==> src/rtl/alu_issue_ctrl.sv <==
// Issue/writeback controller in front of the ALU: decodes one instruction, feeds operands from a 32x32 RF, writes the result back.
// Latency: accept at E0, ALU inputs driven in the cycle after E0, writeback strobe one cycle later, RF updated at E2 (3 cycles per instruction).
// Backpressure: in_ready is high only in IDLE; an illegal word is consumed in one cycle and the controller stays ready.
//
// Ports: clk/rst_n (async active-low); in_valid/in_ready/instr instruction handshake;
//        alu_op1/alu_op2/alu_sel to the ALU, alu_res from it; wb_valid/wb_addr/wb_data writeback strobe;
//        err_illegal/err_div0 one-cycle error pulses; dbg_rd_addr/dbg_rd_data combinational RF debug port.
// Optional feature macro: ALU_DIV0_GUARD_EN (divide-by-zero result override and err_div0 pulse).
module alu_issue_ctrl (
    input  logic        clk,
    input  logic        rst_n,
    input  logic        in_valid,
    output logic        in_ready,
    input  logic [31:0] instr,
    output logic [31:0] alu_op1,
    output logic [31:0] alu_op2,
    output logic [3:0]  alu_sel,
    input  logic [31:0] alu_res,
    output logic        wb_valid,
    output logic [4:0]  wb_addr,
    output logic [31:0] wb_data,
    output logic        err_illegal,
    output logic        err_div0,
    input  logic [4:0]  dbg_rd_addr,
    output logic [31:0] dbg_rd_data
);

    typedef enum logic [1:0] {
        S_IDLE = 2'd0,
        S_EXEC = 2'd1,
        S_WB   = 2'd2
    } state_t;

    state_t      state_q, state_d;
    logic [4:0]  rs_q, rs_d;
    logic [4:0]  rt_q, rt_d;
    logic [15:0] imm_q, imm_d;
    logic [3:0]  sel_q, sel_d;
    logic [4:0]  dest_q, dest_d;
    logic        use_imm_q, use_imm_d;
    logic [31:0] result_q, result_d;
    logic        err_illegal_q, err_illegal_d;
    logic [31:0] rf_q [32];
    logic [31:0] rf_d [32];

    logic        dec_legal;
    logic [3:0]  dec_sel;
    logic [4:0]  dec_dest;
    logic        dec_use_imm;
    logic [31:0] op1_raw;
    logic [31:0] op2_raw;

    // Instruction decode, evaluated on the word presented at the handshake.
    always_comb begin
        dec_legal   = 1'b0;
        dec_sel     = 4'd0;
        dec_dest    = 5'd0;
        dec_use_imm = 1'b0;
        if (instr[31:26] == 6'h00) begin
            dec_dest = instr[15:11];
            case (instr[5:0])
                6'h20: begin dec_legal = 1'b1; dec_sel = 4'd1; end
                6'h22: begin dec_legal = 1'b1; dec_sel = 4'd2; end
                6'h18: begin dec_legal = 1'b1; dec_sel = 4'd3; end
                6'h1A: begin dec_legal = 1'b1; dec_sel = 4'd4; end
                6'h25: begin dec_legal = 1'b1; dec_sel = 4'd5; end
                6'h26: begin dec_legal = 1'b1; dec_sel = 4'd6; end
                6'h00: begin dec_legal = 1'b1; dec_sel = 4'd7; end
                6'h2A: begin dec_legal = 1'b1; dec_sel = 4'd8; end
                default: dec_legal = 1'b0;
            endcase
        end else if (instr[31:26] == 6'h08) begin
            dec_legal   = 1'b1;
            dec_sel     = 4'd1;
            dec_dest    = instr[20:16];
            dec_use_imm = 1'b1;
        end
    end

    // rf_q[0] is never written, so register 0 reads 0 without a read-side mux.
    assign op1_raw = rf_q[rs_q];
    assign op2_raw = use_imm_q ? {{16{imm_q[15]}}, imm_q} : rf_q[rt_q];

`ifdef ALU_DIV0_GUARD_EN
    logic div0_q, div0_d;
`endif

    always_comb begin
        state_d       = state_q;
        rs_d          = rs_q;
        rt_d          = rt_q;
        imm_d         = imm_q;
        sel_d         = sel_q;
        dest_d        = dest_q;
        use_imm_d     = use_imm_q;
        result_d      = result_q;
        err_illegal_d = 1'b0;
        rf_d          = rf_q;
`ifdef ALU_DIV0_GUARD_EN
        div0_d        = div0_q;
`endif
        case (state_q)
            S_IDLE: begin
                if (in_valid) begin
                    if (dec_legal) begin
                        rs_d      = instr[25:21];
                        rt_d      = instr[20:16];
                        imm_d     = instr[15:0];
                        sel_d     = dec_sel;
                        dest_d    = dec_dest;
                        use_imm_d = dec_use_imm;
                        state_d   = S_EXEC;
                    end else begin
                        err_illegal_d = 1'b1;
                    end
                end
            end
            S_EXEC: begin
                result_d = alu_res;
`ifdef ALU_DIV0_GUARD_EN
                div0_d = 1'b0;
                if (sel_q == 4'd4 && op2_raw == 32'd0) begin
                    result_d = 32'hFFFF_FFFF;
                    div0_d   = 1'b1;
                end
`endif
                state_d = S_WB;
            end
            S_WB: begin
                if (dest_q != 5'd0) begin
                    rf_d[dest_q] = result_q;
                end
                state_d = S_IDLE;
            end
            default: state_d = S_IDLE;
        endcase
    end

    always_ff @(posedge clk or negedge rst_n) begin
        if (!rst_n) begin
            state_q       <= S_IDLE;
            rs_q          <= 5'd0;
            rt_q          <= 5'd0;
            imm_q         <= 16'd0;
            sel_q         <= 4'd0;
            dest_q        <= 5'd0;
            use_imm_q     <= 1'b0;
            result_q      <= 32'd0;
            err_illegal_q <= 1'b0;
            for (int i = 0; i < 32; i++) begin
                rf_q[i] <= 32'd0;
            end
        end else begin
            state_q       <= state_d;
            rs_q          <= rs_d;
            rt_q          <= rt_d;
            imm_q         <= imm_d;
            sel_q         <= sel_d;
            dest_q        <= dest_d;
            use_imm_q     <= use_imm_d;
            result_q      <= result_d;
            err_illegal_q <= err_illegal_d;
            rf_q          <= rf_d;
        end
    end

`ifdef ALU_DIV0_GUARD_EN
    always_ff @(posedge clk or negedge rst_n) begin
        if (!rst_n) begin
            div0_q <= 1'b0;
        end else begin
            div0_q <= div0_d;
        end
    end
    assign err_div0 = (state_q == S_WB) && div0_q;
`else
    assign err_div0 = 1'b0;
`endif

    // ALU inputs are held at zero outside EXEC so the ALU idles on sel 0.
    always_comb begin
        in_ready    = (state_q == S_IDLE);
        alu_op1     = 32'd0;
        alu_op2     = 32'd0;
        alu_sel     = 4'd0;
        wb_valid    = 1'b0;
        wb_addr     = 5'd0;
        wb_data     = 32'd0;
        err_illegal = err_illegal_q;
        dbg_rd_data = rf_q[dbg_rd_addr];
        if (state_q == S_EXEC) begin
            alu_op1 = op1_raw;
            alu_op2 = op2_raw;
            alu_sel = sel_q;
        end
        if (state_q == S_WB) begin
            wb_valid = 1'b1;
            wb_addr  = dest_q;
            wb_data  = result_q;
        end
    end

endmodule

==> config.mk <==
export PLATFORM = asap7
export DESIGN_NAME = alu_issue_ctrl
export DESIGN_NICKNAME = d
export VERILOG_FILES = /design/src/rtl/alu_issue_ctrl.sv
export SDC_FILE = /design/constraint.sdc
export NUM_CORES = 2
export LEC_CHECK = 0
export BUFFER_PORTS_ARGS = -buffer_cell BUFx2_ASAP7_75t_R
export CORE_AREA = 1 1 43.4 43.6
export CORNER = BC
export DETAILED_ROUTE_END_ITERATION = 12
export DIE_AREA = 0 0 44.4 44.6
export PLACE_DENSITY = 0.82
export SLEW_MARGIN = 20
export SYNTH_ARGS = -nofsm -noshare
export SYNTH_HDL_FRONTEND = slang
export SYNTH_SLANG_ARGS = --single-unit
==> constraint.sdc <==
# times in ps, capacitances in fF
create_clock -name clk -period 570 [get_ports clk]
set_input_delay 57 -clock clk [delete_from_list [all_inputs] [get_ports clk]]
set_output_delay 57 -clock clk [all_outputs]
set_load 2 [all_outputs]
==> Word level (Yosys, flattened, before mapping) <==
Cells that the tools add are included.
{ "totals": {"inputBits": 72, "wordCells": 105, "regBits": 1095} }
{ "op_classes": {"bitwise_logic": 4, "order_cmp": 5, "n_mux": 34, "n_eq_ne": 12, "n_reduce_logical": 9} }
{ "op_table": {"columns": ["operator", "count"], "rows": [
  ["$bwmux W1024", 1],
  ["$bmux W32 S5", 3],
  ["$mux W32", 11],
  ["$demux W32 S5", 1],
  ["$pmux W4 S8", 1],
  ["$eq A6 B6 Y1 const B", 5],
  ["$ge A6 B6 Y1 const B", 4],
  ["$not A5 Y6", 4],
  ["$mux W5", 3],
  ["$eq A6 B5 Y1 const B", 2],
  ["$logic_not A6 Y1", 2],
  ["$mux W1", 9],
  ["$mux W4", 2],
  ["$reduce_or A8 Y1", 1],
  ["$eq A6 B4 Y1 const B", 1],
  ["$lt A6 B1 Y1 const B", 1],
  ["$reduce_bool A5 Y1", 1],
  ["$mux W2", 2],
  ["$pmux W2 S2", 1],
  ["$reduce_and A2 Y1", 2],
  ["$reduce_and A3 Y1", 1],
  ["$eq A2 B1 Y1 const B", 1],
  ["$eq A2 B2 Y1 const B", 1],
  ["$logic_not A2 Y1", 1],
  ["3 further kinds", 3]
]} }

==> Longest topological paths before layout <==
{ "logic_depth": {"word_depth": 7, "ltp_mapped": 11} }

==> Least setup slack after synthesis <==
OpenSTA, ideal clock, no wires.
{ "synth_path": {"path_type": "flip-flop to output port", "startpoint": "register rt_q[1]", "endpoint": "output port alu_op2[10]", "path_slack_ps": 272.3, "t_required_ps": 513.0, "path_buffers": 2, "arrival_ps": 240.7, "stages_incl_launch_ff": 9, "cell_sequence": "DFFASRHQNx1 BUFx6f NOR2x1 BUFx2 OA211x2 OR4x1 OA211x2 OR5x1 OA211x2"} }
{ "synth_via": {"elab_chain_cells": 6} }
{ "synth_lines": {"columns": ["item", "line_no", "rtl"], "rows": [
  ["start, declared", "36", "logic [4:0] rt_q, rt_d;"],
  ["start signal, assigned", "156", "rt_q <= rt_d;"],
  ["$not A5 Y6 (implied by the code)", "82", "assign op2_raw = use_imm_q ? {{16{imm_q[15]}}, imm_q} : rf_q[rt_q];"],
  ["$bmux W32 S5", "82", null],
  ["$mux W32 (implied by the code) (2 in a row)", "82", null],
  ["$mux W32", "82", null],
  ["$mux W32", "191", "if (state_q == S_EXEC) begin"],
  ["end, declared", "16", "output logic [31:0] alu_op2,"]
]} }
Every way passes these cells. The select of a mux whose other input is x is not followed.

==> Worst setup path in the final report <==
{ "layout_path": {"startpoint": "register rt_q[1]", "endpoint": "output port alu_op2[5]"} }
The elaborated chain is that of the path after synthesis.

==> metrics <==
Reg area 403 sq um; Clock Latency Late Sink between 90 and 100 ps; DR vias/cell between 9 and 10; R2R cell count 5; fillers between 9000 and 10000; DRT M2 WL ~9.3 mm; clk slew on worst S/H paths ~15 ps; Max H-tree Level 2; first-pass GRT wire length 56.6 mm; DIE WIDTH roughly 44 um; WL/cell ~3.9 um; PortBufs approximately 210; synthesis-to-finish area growth 5.55%; Core Rows between 150 and 200; Relative slew margins -58.2%; WP data arrival 624 ps; synth top area cells DFFASRHQNx1 35%, OA211x2 11%, NAND2x1 10%, AOI21x1 7.6%, AO21x1 6.9%; DP Wirelength 23.9 mm; worst-path cell chain BUFx24 > OA211x2 > OA21x2 > OR4x1 > OA211x2 > OR5x1 > OA211x2 > BUFx2; TritonCTS Buffers between 50 and 60; Seq/Total Area, Yosys 34.7%; Synth cell types 40; Max FO, Critical Path about 220; DRC violation count after routing 0; Yosys top cell by area DFFASRHQNx1; RD Place Congestion about 0.64; gr ovfl total 0; Startpoint Class flip-flop; Max stage delay on crit path 121 ps; CTS tree built; Final Skew 12.1 ps; failing checks max-slew violations, negative setup slack; cell count after synthesis approximately 9300; status finished with violations; PwrDens 5620 mW/mm^2; Longest Clk Path Bufs 3; max-cap violations 0; critical path's top delay family compound AO/OA/AOI/OAI gates; peak supply drop ~4500 uV; Synth warnings 1; worst-margin pin slew ~510 ps; Die ar. between 0.0015 and 0.002 sq mm; Final Hold Vio Count 0; worst path required time about 510 ps; Core Area approximately 0.0018 sq mm; fin crit period around 680 ps; largest net degree at the start of global routing roughly 220; critical path's most frequent cell OA211x2; layout cell share with drive strength beyond 1 roughly 29%; design area roughly 0.0012 sq mm; vias in the first global route 86800; Util after Layout between 60% and 70%; Final setup violation count 11; final net count between 10000 and 15000; FMAX ~1500 MHz; fin crit share 119%; flops & latches, synth roughly 1100; Critical Path Slowest Stage Cell OA211x2; Hold Crit Class in2async; leakage about 700 nW; placed instance area 0.00119 sq mm; WP depth 8; critical path type reg2out; ant diodes 0; area of the multi-input gates between 600 and 700 sq um; synthesized cell area around 0.0012 sq mm; Yosys top cell area share around a third; Routed Antenna Nets 0; Top Metal Used M7; total number of vias around 100k; Slew Limit Fails between 150 and 200; starting density of the core approximately 65%; Clock Tree Root BUFx8; io pins 213; main flop type after synthesis DFFASRHQNx1; Mapped Avg Cell Area between 0.1 and 0.15 sq um; gr usage total a little under a quarter; Synth async-reset ratio between 90% and 100%; crit path capture type primary output; M3 wire length approximately 19 mm; Routed WL between 40 and 50 mm; WL M4 10.1 mm; CP bufs+invs 2; Final WS setup -111 ps; Pre-antenna DRT Iters 6; die height roughly 45 um; DRT iter0 DRCs ~3800; clock sink count approximately 1100
## layout by cell type, fill, tap and decap left out, types with 12 or more instances in the layout
| cell | instances |
|---|---|
| NAND2x2 | 21 |
| AO22x1 | 13 |
| AND2x2 | 419 |
| AO32x1 | 27 |
| OAI21x1 | 47 |
| BUFx12 | 12 |
| TIEHIx1 | 1063 |
| OA21x2 | 568 |
| AND3x1 | 653 |
| OAI22x1 | 60 |
| BUFx6f | 77 |
| DFFASRHQNx1 | 1063 |
| OA33x2 | 16 |
| AOI21x1 | 755 |
| OR3x1 | 241 |
| BUFx3 | 159 |
| AO21x1 | 911 |
| INVx1 | 592 |
| BUFx16f | 56 |
| OR2x2 | 61 |
| OA211x2 | 1103 |
| NOR2x1 | 230 |
| AO221x1 | 60 |
| BUFx2 | 367 |
| NAND2x1 | 1355 |
| BUFx8 | 16 |
| OR4x1 | 43 |
| AOI22x1 | 14 |
| INVx3 | 14 |
## routing by layer
layer	track usage, %	up-vias
M1	-	32800
M2	49.8	54000
M3	46.1	14200
M4	13.7	1945
M5	7.95	177
M6	0.271	28
M7	0.586	-
## timing repair
item / 4_1_cts / 5_1_grt
setup endpoints to repair: 0 / 10
hold buffers: 153 / 0
resized for setup: 0 / 3
hold endpoints to repair: 167 / 0
setup buffers: 0 / 0
## synth_stat cells, types with 2 or more instances
library cell	number
INVx1	600
OR2x2	61
DFFASRHQNx1	1063
BUFx6f	6
OA33x2	16
AOI22x1	14
OR4x1	43
BUFx4f	2
NAND2x1	1376
AND2x2	422
AO22x1	13
INVx2	2
OR3x1	241
AO221x1	60
OAI21x1	47
AOI21x1	755
AO32x1	27
AND3x1	659
BUFx2	970
OAI22x1	60
AO21x1	911
OA21x2	568
OR5x1	10
AND4x1	8
OA211x2	1103
BUFx3	31
AOI221x1	2
NOR2x1	238
## final cells by class
cell class,count,area share (%)
multi-input combinational,6641,53.8
sequential,1063,32.9
timing repair buffer,608,4.44
tie,1064,3.80
inverter,604,2.19
clock buffer,83,1.81
tap,393,0.935
clock inverter,20,0.157
## sequential cells by signal, summed over array words and instances (netlist names)
register / flops
sel_q: 4
use_imm_q: 1
rt_q: 5
rf_q: 992
err_illegal: 1
state_q: 2
dest_q: 5
rs_q: 5
result_q: 32
imm_q: 16
## worst register-to-register path: stages (launching register included)
cell and delay (ps):
DFFASRHQNx1 66, INVx1 23, AND3x4 37, NAND2x2 224
BUFx3 50, AOI21x1 23
## power breakdown
group | switching [mW] | internal, mW | total, mW | leakage, nW
logic | 1.66 | 1.18 | 2.84 | 584
clock network | 1.08 | 1.12 | 2.21 | 23.2
registers | 0.144 | 1.69 | 1.84 | 106
## stage by stage
stage	total power [mW]	setup TNS (ps)	hold WS, ps	std cells	setup WS [ps]
6_report	6.89	-539	4.81	10500	-111
5_1_grt	6.93	-195	3.87	10500	-58.6
4_1_cts	6.69	0	1.29	10500	12.1
3_5_place_dp	4.53	0	39.4	10200	65.0
3_3_place_gp	4.50	0	39.0	10200	66.3
2_1_floorplan	4.07	0	38.1	10400	272
## logic make-up (layout without fill, tap and decap cells)
group	after synthesis	count (layout)	synth area share, %
and+or+nand+nor	3060	3061	23.2
AOI/OAI and AO/OA	3579	3579	33.4
other	2	1064	0.00753
DFF	1063	1063	34.7
buffers and inverters	1615	1315	8.74
xor gates and xnor gates	1	1	0.0138
## path summary, 6_finish.rpt
path	startpoint	end	slack, ps
worst max-delay path	rt_q[1]	alu_op2[5]	-111
worst min-delay path	rst_n	rf_q[231]	5
worst max register to register	dest_q[2]	rf_q[792]	134
worst min register to register	rf_q[499]	rf_q[499]	39
max in group asynchronous	rst_n	rf_q[407]	387
min in group clk	instr[22]	rs_q[1]	8
(Power assumes the default switching activity.)
